**src/rtl/mic_capture_ctrl.sv**
```systemverilog
// PDM microphone capture sequencer: warms up the decimator, then scales, saturates and
// stores a programmed number of samples into a buffer through a single-beat write port.
module mic_capture_ctrl #(
  parameter int DATA_W         = 16,
  parameter int SHIFT          = 8,
  parameter int ADDR_W         = 14,
  parameter int WARMUP_SAMPLES = 8
) (
  input  logic              clk,
  input  logic              rst,
  input  logic              start,
  input  logic              abort,
  input  logic [ADDR_W:0]   num_samples,
  input  logic [31:0]       mic_data,
  input  logic              mic_data_valid,
  output logic              mic_en,
  output logic              wr_en,
  output logic [ADDR_W-1:0] wr_addr,
  output logic [DATA_W-1:0] wr_data,
  input  logic              wr_ready,
  output logic              busy,
  output logic              done,
  output logic [ADDR_W:0]   captured_count,
  output logic [15:0]       drop_count
);

  localparam int WCW = (WARMUP_SAMPLES > 1) ? $clog2(WARMUP_SAMPLES) : 1;
  localparam logic [ADDR_W:0] MAX_LEN = (ADDR_W+1)'(1) << ADDR_W;
  localparam int SAT_MAX = (1 << (DATA_W-1)) - 1;
  localparam int SAT_MIN = -(1 << (DATA_W-1));
  localparam logic [WCW-1:0] WARM_LAST = WCW'(WARMUP_SAMPLES - 1);

  typedef enum logic [1:0] {IDLE, WARMUP, CAPTURE, DONE} state_t;

  state_t state, next_state;

  logic [ADDR_W:0]    target;
  logic [ADDR_W:0]    clamped_len;
  logic [WCW-1:0]     warm_cnt;
  logic               start_ok;
  logic               accept;
  logic               drop;
  logic signed [31:0] shifted;
  logic [DATA_W-1:0]  sat_data;

  always_comb begin
    clamped_len = (num_samples > MAX_LEN) ? MAX_LEN : num_samples;
    shifted     = $signed(mic_data) >>> SHIFT;
    if (shifted > SAT_MAX)
      sat_data = DATA_W'(SAT_MAX);
    else if (shifted < SAT_MIN)
      sat_data = DATA_W'(SAT_MIN);
    else
      sat_data = shifted[DATA_W-1:0];
  end

  always_ff @(posedge clk) begin
    if (rst) state <= IDLE;
    else     state <= next_state;
  end

  always_comb begin
    next_state = state;
    start_ok   = 1'b0;
    accept     = 1'b0;
    drop       = 1'b0;
    case (state)
      IDLE: begin
        if (start) begin
          start_ok = 1'b1;
          if (clamped_len == '0)
            next_state = DONE;
          else if (WARMUP_SAMPLES == 0)
            next_state = CAPTURE;
          else
            next_state = WARMUP;
        end
      end
      WARMUP: begin
        if (abort)
          next_state = IDLE;
        else if (mic_data_valid && warm_cnt == WARM_LAST)
          next_state = CAPTURE;
      end
      CAPTURE: begin
        // Completion is judged on the registered count, so a beat arriving
        // alongside the final write strobe is ignored.
        if (abort)
          next_state = IDLE;
        else if (captured_count == target)
          next_state = DONE;
        else if (mic_data_valid) begin
          accept = wr_ready;
          drop   = !wr_ready;
        end
      end
      DONE:    next_state = IDLE;
      default: next_state = IDLE;
    endcase
  end

  always_ff @(posedge clk) begin
    if (rst) begin
      mic_en         <= 1'b0;
      busy           <= 1'b0;
      done           <= 1'b0;
      wr_en          <= 1'b0;
      wr_addr        <= '0;
      wr_data        <= '0;
      captured_count <= '0;
      drop_count     <= '0;
      target         <= '0;
      warm_cnt       <= '0;
    end else begin
      mic_en <= (next_state == WARMUP) || (next_state == CAPTURE);
      busy   <= (next_state == WARMUP) || (next_state == CAPTURE);
      done   <= (next_state == DONE);
      wr_en  <= accept;
      if (start_ok) begin
        target         <= clamped_len;
        captured_count <= '0;
        drop_count     <= '0;
        warm_cnt       <= '0;
        wr_addr        <= '0;
        wr_data        <= '0;
      end
      if (state == WARMUP && mic_data_valid && !abort)
        warm_cnt <= warm_cnt + 1'b1;
      if (accept) begin
        wr_addr        <= captured_count[ADDR_W-1:0];
        wr_data        <= sat_data;
        captured_count <= captured_count + 1'b1;
      end
      if (drop && drop_count != 16'hFFFF)
        drop_count <= drop_count + 1'b1;
    end
  end

endmodule

```
**config.mk**
```make
export PLATFORM = ihp-sg13g2
export DESIGN_NAME = mic_capture_ctrl
export DESIGN_NICKNAME = d
export VERILOG_FILES = /design/src/rtl/mic_capture_ctrl.sv
export SDC_FILE = /design/constraint.sdc
export NUM_CORES = 1
export LEC_CHECK = 0
export ABC_AREA = 1
export BUFFER_PORTS_ARGS = -buffer_cell sg13g2_buf_4
export CAP_MARGIN = 20
export CORE_MARGIN = 22
export CORE_UTILIZATION = 54
export DETAILED_ROUTE_END_ITERATION = 8
export PLACE_DENSITY_LB_ADDON = 0.08
export REMOVE_ABC_BUFFERS = 1
export SLEW_MARGIN = 5
export SYNTH_ARGS = -nofsm -noshare
export SYNTH_HDL_FRONTEND = slang
export SYNTH_SLANG_ARGS = --single-unit
```
**constraint.sdc**
```tcl
create_clock -name clk -period 2.4 [get_ports clk]
set_clock_uncertainty 0.2 [all_clocks]
set_input_delay 0.72 -clock clk [delete_from_list [all_inputs] [get_ports clk]]
set_output_delay 0.72 -clock clk [all_outputs]
set_load 0.01 [all_outputs]
```
==> results.yml, run 1 <==
logic_synthesis:
  avgSynthCellArea_um2: 16.4
  seq_area_frac_synth_pct: 55.0
  synth_cell_type_count: 25
  synthFlopType: "dfrbpq_1"
  ys_warn_count: 1
  ys_ff_latch: 84
  synth_area_mm2: 0.00748
  netlist_instances: 457
clocking:
  cts_root_buf: "buf_4"
  cts_max_path_buffers: 2
  htreeDepth: 4
  clk_latency_ps: 340
  clk_pin_slew_ps: 30
  tritoncts: "built"
  clock-sinks: 84
  post_cts_resized: 0
  post-cts-setup-buffers: 0
  cts_made_buffers: 17
  holdBufCountCts: 0
power_and_ir_drop:
  swShare_pct: 15.7
  p_sw_mw: 0.463
  p_per_area_mw_per_mm2: 288
  p_clk_share_pct: 29.9
  p_int_mw: 2.50
  irDropWorstVdd_mv: 5.21
  p_comb_share_pct: 5.2
  p_leak_nw: 260
  design_power_total_mw: 2.96
  p_seq_share_pct: 64.9
critical_path:
  critPathMaxFanout: 8
  end_kind: "flop"
  required_ps: 2410
  path_class: "reg -> reg"
  startpoint_type: "flop"
  cp.buffers_inverters: 2
  path_cells: "nand2_2 > nor3_2 > nand4_1 > nor3_2 > nand4_1 > nor3_2 > nand3_1 > buf_1 > buf_1 > nand3_1 > a21oi_1"
  cpMostUsedCell: "nor3_2"
  path_depth: 11
  worstPathArrival_ps: 2230
  critPathTopFamily: "simple AND/OR/NAND/NOR gates"
  slowest_delay_ps: 240
  slowest_stage: "dfrbpq_1"
  rr_worst_depth: 11
floorplan:
  fp.dieW_um: 162
  die-area_mm2: 0.0261
  core_area_mm2: 0.0133
  ios: 118
  die_h_um: 162
  taps: 0
  initial_utilization_pct: 56.1
  rows: 30
global_route:
  gr-usage-metal3_pct: 12.6
  grtUsageTotal_pct: 8.86
  grt_max_degree: 17
  metal2_usage_pct: 24.1
  top_usage_layer: "Metal2"
  grt_pass1_vias: 3925
  grt_pass1_wl_um: 26200
  antenna_found_initial: 0
  grt-ovfl-total: 0
  grtUsagemetal4_pct: 0.122
placement:
  port-buffer-count: 109
  place_congestion: 0.542
  dpl.hpwl_um: 13500
timing:
  rsz0062_at_grt: "false"
  setup_tns_ps: 0
  drv_fanout: 1
  fmax_mhz: 451
  fin_crit_sh_pct: 92.5
  slew_viol_final: 0
  setup_violations: 0
  relSlewSlack_pct: 85.9
  worst_slew_pin_slew_ps: 354
  min_period_ps: 2220
  hold_viol_final: 0
cells_and_area:
  layout_common_cells: "buf_4 (111), dfrbpq_1 (84), tiehi (84), a21oi_1 (52)"
  final_util_pct: 77.2
  drive_above_1_share_pct: 19.1
  mostFrequentLayoutCell: "buf_4"
  diodes: 0
  finalNetCount: 745
  area_growth_pct: 37.6
outcome:
  outcome: "finished with violations"
  violations: "fanout limit"
routing:
  drtPass1Iterations: 4
  wl_um: 16900
  post_drt_wl_per_cell_um: 24.0
  first_iter_violations: 214
  vias: 3880
  drc_errors: 0
  drt-vias-per-instance: 5.53
  ant_nets: 0
hold_path:
  hold_path_class: "reg -> reg"
  min_path_cells: 2
run:
  drv_cap: 0
## cell families (layout without fill, tap and decap cells)
| group | Yosys count | in the layout | synth area share, % |
|---|---|---|---|
| AOI/OAI and AO/OA | 121 | 121 | 15.7 |
| xor gates and xnor gates | 21 | 21 | 4.08 |
| buffers and inverters | 49 | 211 | 4.39 |
| DFF | 84 | 84 | 55.0 |
| other | 1 | 84 | 0.0970 |
| and+or+nand+nor | 181 | 181 | 20.8 |
## registers in the layout (all words and copies together), names as in the netlist, 2 cells and up
name	count
captured_count	15
drop_count	16
state	2
target	15
warm_cnt	3
wr_addr	14
wr_data	16
## path summary, 6_finish.rpt
path | start | slack, ps | endpoint
worst min register to register | wr_data[10]$_SDFFE_PP0P_ | 110 | wr_data[10]$_SDFFE_PP0P_
worst max register to register | drop_count[0]$_SDFFE_PP0P_ | 180 | drop_count[2]$_SDFFE_PP0P_
worst max-delay path | drop_count[0]$_SDFFE_PP0P_ | 180 | drop_count[2]$_SDFFE_PP0P_
worst min-delay path | wr_data[10]$_SDFFE_PP0P_ | 110 | wr_data[10]$_SDFFE_PP0P_
## metal layers
metal   vias up  part of all wire (%)  wire, um
Metal1     2065                     -         -
Metal2     1701                    55      9260
Metal3      114                    41      6830
Metal4        0                   4.6       768
Metal5        -                     0         0
## cell usage after synthesis (all sizes together), types with 11 or more instances
master | count | area share (%)
nor3 | 14 | 2.0
dfrbpq | 84 | 55
xnor2 | 17 | 3.3
a21oi | 52 | 6.3
buf | 25 | 2.6
o21ai | 34 | 4.1
nor2b | 11 | 1.3
inv | 24 | 1.7
nor2 | 44 | 4.3
nand3 | 34 | 4.1
nand2 | 48 | 4.8
a22oi | 30 | 4.4
## power by group through the flow
stage | registers [mW] | logic [mW] | clock network, mW
finish | 1.92 | 0.153 | 0.885
global route | 1.92 | 0.169 | 0.956
global placement | 1.94 | 0.144 | 0
floorplan | 1.94 | 0.0608 | 0
CTS | 1.92 | 0.149 | 0.900
detailed placement | 1.94 | 0.147 | 0
## worst reg2reg max path: cells and delay by family, from the launching register on
kind	cells	stage delay (ps)
compound gates	1	70
simple gates	8	1290
buf+inv	2	310
flops	1	240
## final cells by class
cell class / instances / area (um^2)
flip-flops and latches: 84 / 4120
fillers: 575 / 3040
multi-input cells: 323 / 3030
repair buffers: 158 / 1950
tie cells: 84 / 610
clock buffers: 17 / 392
inverters: 24 / 131
clock inverters: 12 / 65.3
## through the flow
stage | cell area, um^2 | hold slack (ps) | worst slack [ps] | std cells
floorplan | 7890 | 82.3 | -384 | 515
global placement | 9830 | 96.1 | 232 | 672
detailed placement | 9830 | 98.6 | 183 | 672
CTS | 10300 | 109 | 193 | 701
global route | 10300 | 122 | 13.8 | 702
finish | 10300 | 109 | 181 | 702
No activity file was read; power rests on OpenSTA's default activity.
==> run 2, diff against run 1 <==
--- a/config.mk
+++ b/config.mk
@@ -6,8 +6,9 @@
 export NUM_CORES = 1
 export LEC_CHECK = 0
 export ABC_AREA = 1
-export BUFFER_PORTS_ARGS = -buffer_cell sg13g2_buf_4
+export BUFFER_PORTS_ARGS = -buffer_cell sg13g2_buf_1
 export CAP_MARGIN = 20
+export CORE_ASPECT_RATIO = 0.5
 export CORE_MARGIN = 22
 export CORE_UTILIZATION = 54
 export DETAILED_ROUTE_END_ITERATION = 8
==> run 2 against run 1 <==
The flow still finishes with violations (fanout limit). Global-route usage is 0.39 points lower. Sequential share of layout area is 1.5 points higher. Die area is 2.4% higher. Flip-flop and latch count stayed put. Highest routed layer unchanged. Fmax is 0.72% higher. Sequential power hardly changed. Critical endpoint is now captured_count[9]$_SDFFE_PP0P_.
==> results.yml, run 2 (same netlist as run 1, synthesis figures left out) <==
timing:
  min_period_ps: 2200
  relSlewSlack_pct: 87.4
  fin_crit_sh_pct: 91.8
  hold_viol_final: 0
  slew_viol_final: 0
  setup_violations: 0
  worst_slew_pin_slew_ps: 316
  rsz0062_at_grt: "false"
  fmax_mhz: 454
  drv_fanout: 1
power_and_ir_drop:
  design_power_total_mw: 3.53
  p_leak_nw: 255
  p_per_area_mw_per_mm2: 355
  irDropWorstVdd_mv: 3.64
outcome:
  violations: "fanout limit"
  outcome: "finished with violations"
critical_path:
  path_class: "reg -> reg"
  worstPathArrival_ps: 2160
  required_ps: 2360
  slowest_delay_ps: 270
  critPathMaxFanout: 7
  end_kind: "flop"
  slowest_stage: "nor2_1"
  startpoint_type: "flop"
  cpMostUsedCell: "nand3_1"
  path_cells: "buf_1 > xnor2_1 > nand3_1 > nor3_1 > nand3_1 > nand4_1 > inv_1 > nor2_1 > buf_4 > buf_2 > nand2_1 > a221oi_1"
routing:
  ant_nets: 0
  wl_um: 16200
  post_drt_wl_per_cell_um: 22.8
  first_iter_violations: 203
  drc_errors: 0
  drt-vias-per-instance: 5.28
  vias: 3748
  drtPass1Iterations: 4
cells_and_area:
  final_cells: 710
  diodes: 0
  drive_above_1_share_pct: 4.23
  reg_top3: "drop_count x16, wr_data x16"
  mostFrequentLayoutCell: "buf_1"
  finalNetCount: 753
  layout_common_cells: "buf_1 (158), dfrbpq_1 (84), tiehi (84), a21oi_1 (52), nand2_1 (46)"
  final_util_pct: 75.3
  nFillCells: 595
  final_area_mm2: 0.00993
  area_growth_pct: 32.7
floorplan:
  initial_utilization_pct: 56.7
  rows: 21
  fp.dieW_um: 210
  core_area_mm2: 0.0132
  die_h_um: 127
  ios: 118
  taps: 0
  die-area_mm2: 0.0268
placement:
  place_congestion: 0.575
  placed_area_mm2: 0.00908
  dp.cells: 678
  dpl.hpwl_um: 12600
  port-buffer-count: 109
global_route:
  grt-ovfl-total: 0
  grt_max_degree: 17
  grt_pass1_vias: 3974
  grt_pass1_wl_um: 25700
  grtUsageTotal_pct: 8.47
  antenna_found_initial: 0
clocking:
  tritoncts: "built"
  cts_root_buf: "buf_8"
  holdBufCountCts: 0
  cts_made_buffers: 17
  htreeDepth: 4
  clk_pin_slew_ps: 30
  clk_latency_ps: 300
  clock-sinks: 84
  cts_max_path_buffers: 2
run:
  drv_cap: 0
hold_path:
  hold_path_class: "reg -> reg"
run 2: final timing paths:
check / startpoint / endpoint / slack, ps / depth (start not counted)
setup reg to reg: captured_count[1]$_SDFFE_PP0P_ / captured_count[9]$_SDFFE_PP0P_ / 200 / 12
hold reg to reg: wr_data[10]$_SDFFE_PP0P_ / wr_data[10]$_SDFFE_PP0P_ / 100 / 2
setup / recovery: captured_count[1]$_SDFFE_PP0P_ / captured_count[9]$_SDFFE_PP0P_ / 200 / 12
hold / removal: wr_data[10]$_SDFFE_PP0P_ / wr_data[10]$_SDFFE_PP0P_ / 100 / 2
run 2: timing repair:
item	CTS	global route
setup buffers	0	3
resized for setup	0	0
endpoints found under the setup margin	0	2
run 2: routing by layer:
metal / wire length (um) / vias up / share of wire, % / global-route usage [%]
Metal1: - / 2069 / - / -
Metal2: 8350 / 1624 / 52 / 20.9
Metal3: 7500 / 55 / 46 / 13.8
Metal4: 328 / 0 / 2.0 / 0.0858
Metal5: 0 / - / 0 / 0
run 2: worst max-delay path, delay by kind of cell, from the launching register on:
family | cells | cell delay, ps
AND/OR/NAND/NOR | 6 | 850
buffers and inverters | 4 | 590
flip-flops | 1 | 180
XOR/XNOR | 1 | 130
AO/OA/AOI/OAI | 1 | 120
run 2: layout make-up:
type / count / area [um^2] / area share [%]
clock inverter: 12 / 65.3 / 0.658
sequential: 84 / 4120 / 41.4
tie: 84 / 610 / 6.14
multi-input combinational: 323 / 3030 / 30.5
inverter: 24 / 131 / 1.32
timing repair buffer: 166 / 1230 / 12.4
clock buffer: 17 / 749 / 7.55
run 2: where the power goes:
part / switching [mW] / internal [mW] / total, mW
Combinational: 0.0873 / 0.0427 / 0.130
Clock: 0.460 / 1.01 / 1.47
Sequential: 0.00733 / 1.92 / 1.92
Total: 0.554 / 2.97 / 3.53
run 2: stage by stage:
stage | hold WS (ps) | setup TNS, ps | setup slack (ps)
4_1_cts | 102 | 0 | 213
5_1_grt | 117 | 0 | 21.7
2_1_floorplan | 82.3 | -14590 | -384
3_5_place_dp | 93.2 | 0 | 201
6_report | 99.1 | 0 | 196
3_3_place_gp | 90.0 | 0 | 257
==> run 3, diff against run 2 <==
--- a/config.mk
+++ b/config.mk
@@ -5,12 +5,12 @@
 export SDC_FILE = /design/constraint.sdc
 export NUM_CORES = 1
 export LEC_CHECK = 0
-export ABC_AREA = 1
+export ABC_AREA = 0
 export BUFFER_PORTS_ARGS = -buffer_cell sg13g2_buf_1
 export CAP_MARGIN = 20
 export CORE_ASPECT_RATIO = 0.5
 export CORE_MARGIN = 22
-export CORE_UTILIZATION = 54
+export CORE_UTILIZATION = 55
 export DETAILED_ROUTE_END_ITERATION = 8
 export PLACE_DENSITY_LB_ADDON = 0.08
 export REMOVE_ABC_BUFFERS = 1
==> run 3 against run 2 <==
The flow still finishes with violations (fanout limit). Clock-buffer cell count unchanged. Clock power about the same. Worst hold slack lost 13 ps. Power increased by 0.26%.
==> results.yml, run 3 <==
outcome:
  outcome: "finished with violations"
  violations: "fanout limit"
clocking:
  clk_latency_ps: 300
  cts_made_buffers: 17
  clk_pin_slew_ps: 30
  cts_root_buf: "buf_8"
  tritoncts: "built"
  post_cts_resized: 0
  post-cts-setup-buffers: 0
  htreeDepth: 4
  clock-sinks: 84
  holdBufCountCts: 0
  cts_max_path_buffers: 2
global_route:
  antenna_found_initial: 0
  grt_pass1_wl_um: 27400
  grtUsageTotal_pct: 8.28
  grt_pass1_vias: 4202
  grt_max_degree: 17
  grt-ovfl-total: 0
critical_path:
  end_kind: "flop"
  required_ps: 2370
  r2r_slack_ps: 380
  r2r_end: "wr_data[6]$_SDFFE_PP0P_"
  r2r-start: "captured_count[2]$_SDFFE_PP0P_"
  worstPathArrival_ps: 1990
  slowest_delay_ps: 270
  path_cells: "xnor2_1 > nand4_1 > nor4_2 > a21o_2 > buf_1 > buf_1 > nand3_1 > o21ai_1"
  path_class: "reg -> reg"
  rr_worst_depth: 8
  critPathMaxFanout: 8
  cp.buffers_inverters: 2
  slowest_stage: "dfrbpq_1"
  critPathTopFamily: "simple AND/OR/NAND/NOR gates"
  cpMostUsedCell: "buf_1"
  startpoint_type: "flop"
placement:
  dpl.hpwl_um: 13900
  post-place-ws_ps: 177
  place_congestion: 0.547
  port-buffer-count: 109
logic_synthesis:
  ys_ff_latch: 84
  avgSynthCellArea_um2: 16.1
  synthXorXnorAreaFrac_pct: 3.42
  netlist_instances: 528
  synth_simple_gate_area_share_pct: 28.6
  yosys.area.top_type_share_pct: 48.5
  yosys.area.top_type: "dfrbpq_1"
  synth_cell_type_count: 36
  ys_top_cells_by_count: "dfrbpq_1 (84), nand3_1 (77), nor2_1 (49), nand2_1 (48), a21oi_1 (40)"
  seq_area_frac_synth_pct: 48.5
  synth_mux_area_share_pct: 1.07
  ys_warn_count: 1
  synth-compound-area-share_pct: 10.0
  ys_top_cells_by_area: "dfrbpq_1 (48%), nand3_1 (8.2%), a21oi_1 (4.3%)"
  synth_area_mm2: 0.00849
  synth_comb_area_leader: "simple AND/OR/NAND/NOR gates"
  synthFlopType: "dfrbpq_1"
  synth.most_common_cell: "dfrbpq_1"
timing:
  drv_fanout: 1
  slew_viol_final: 0
  fmax_mhz: 494
  setup_tns_ps: 0
  fin_ws_ps: 377
  relSlewSlack_pct: 80.3
  rsz0062_at_grt: "false"
  min_period_ps: 2020
  worst_slew_pin_slew_ps: 495
  fin_crit_sh_pct: 84.3
  setup_violations: 0
  hold_viol_final: 0
power_and_ir_drop:
  p_seq_share_pct: 54.2
  p_clk_share_pct: 41.9
  p_int_mw: 2.97
  p_leak_nw: 350
  p_comb_share_pct: 3.9
  p_per_area_mw_per_mm2: 338
  irDropWorstVdd_mv: 14.5
  p_sw_mw: 0.567
  swShare_pct: 16.1
routing:
  ant_nets: 0
  drc_errors: 0
  drtPass1Iterations: 5
  post_drt_wl_per_cell_um: 23.4
  vias: 4200
  wl_um: 17600
  first_iter_violations: 180
  drt-vias-per-instance: 5.58
run:
  drv_cap: 0
floorplan:
  initial_utilization_pct: 55.8
  fp.dieW_um: 220
  die_h_um: 132
  die-area_mm2: 0.0290
  ios: 118
  taps: 0
  core_area_mm2: 0.0152
  rows: 23
cells_and_area:
  drive_above_1_share_pct: 4.12
  reg_top3: "drop_count x16, wr_data x16"
  diodes: 0
  finalNetCount: 796
  layout_common_cells: "buf_1 (154), dfrbpq_1 (84), tiehi (84), nand3_1 (77), nor2_1 (49)"
  mostFrequentLayoutCell: "buf_1"
  nFillCells: 754
  area_growth_pct: 23.3
hold_path:
  min_from: "wr_data[4]$_SDFFE_PP0P_"
  min_path_cells: 2
  hold_path_class: "reg -> reg"
  min_to: "wr_data[4]$_SDFFE_PP0P_"
[run 3: power by group through the flow]
stage | combinational, mW | clock [mW] | sequential [mW]
floorplan | 0.0713 | 0 | 1.93
global route | 0.153 | 1.56 | 1.92
finish | 0.137 | 1.48 | 1.92
CTS | 0.133 | 1.51 | 1.91
detailed placement | 0.133 | 0 | 1.93
global placement | 0.131 | 0 | 1.93
[run 3: layout make-up]
class                           count  area [um^2]  share of cell area, %
Clock buffer                       17          749                   7.16
Clock inverter                     12         65.3                  0.624
Inverter                           16         87.1                  0.832
Multi-Input combinational cell    381         3670                   35.0
Sequential cell                    84         4120                   39.3
Tie cell                           84          610                   5.82
Timing Repair Buffer              159         1180                   11.2
[run 3: stage by stage]
step | std cells | utilization (%) | area (um^2) | hold WS (ps) | total power, mW
after floorplan | 565 | - | 8480 | 74.3 | 2.00
after global routing | 753 | 68.7 | 10500 | 101 | 3.62
after global placement | 724 | 63.4 | 9650 | 74.4 | 2.06
final | 753 | 68.7 | 10500 | 86.5 | 3.53
after CTS | 753 | 68.7 | 10500 | 90.4 | 3.55
after detailed placement | 724 | 63.4 | 9650 | 82.1 | 2.07
[run 3: cells by family (layout without fill, tap and decap cells)]
group / Yosys count / after routing
AND/OR/NAND/NOR: 267 / 267
AO/OA/AOI/OAI: 89 / 89
flip-flops: 84 / 84
buffers and inverters: 62 / 204
XOR/XNOR: 20 / 20
multiplexers: 5 / 5
other: 1 / 84
[run 3: per-layer routing]
layer	routed length [um]	global-route usage, %	vias up
Metal1	-	-	2260
Metal2	9680	21.0	1870
Metal3	7720	13.0	68
Metal4	193	0	2
Metal5	3	0	-
[run 3: worst max path at each step]
| stage | slack (ps) | start | cells past startpoint | to |
|---|---|---|---|---|
| finish | 380 | captured_count[2]$_SDFFE_PP0P_ | 8 | wr_data[6]$_SDFFE_PP0P_ |
| global route | 210 | captured_count[2]$_SDFFE_PP0P_ | 8 | wr_data[8]$_SDFFE_PP0P_ |
| CTS | 350 | captured_count[2]$_SDFFE_PP0P_ | 8 | wr_data[2]$_SDFFE_PP0P_ |
| detailed placement | 180 | abort | 8 | drop_count[12]$_SDFFE_PP0P_ |
| global placement | 200 | abort | 8 | drop_count[1]$_SDFFE_PP0P_ |
| floorplan | 100 | start | 4 | drop_count[0]$_SDFFE_PP0P_ |
[run 3: tightest hold or removal path: cells and delay by family, from the launching register on]
family          cells  cell delay, ps
compound gates      1              40
flops               1             180
simple gates        1              40
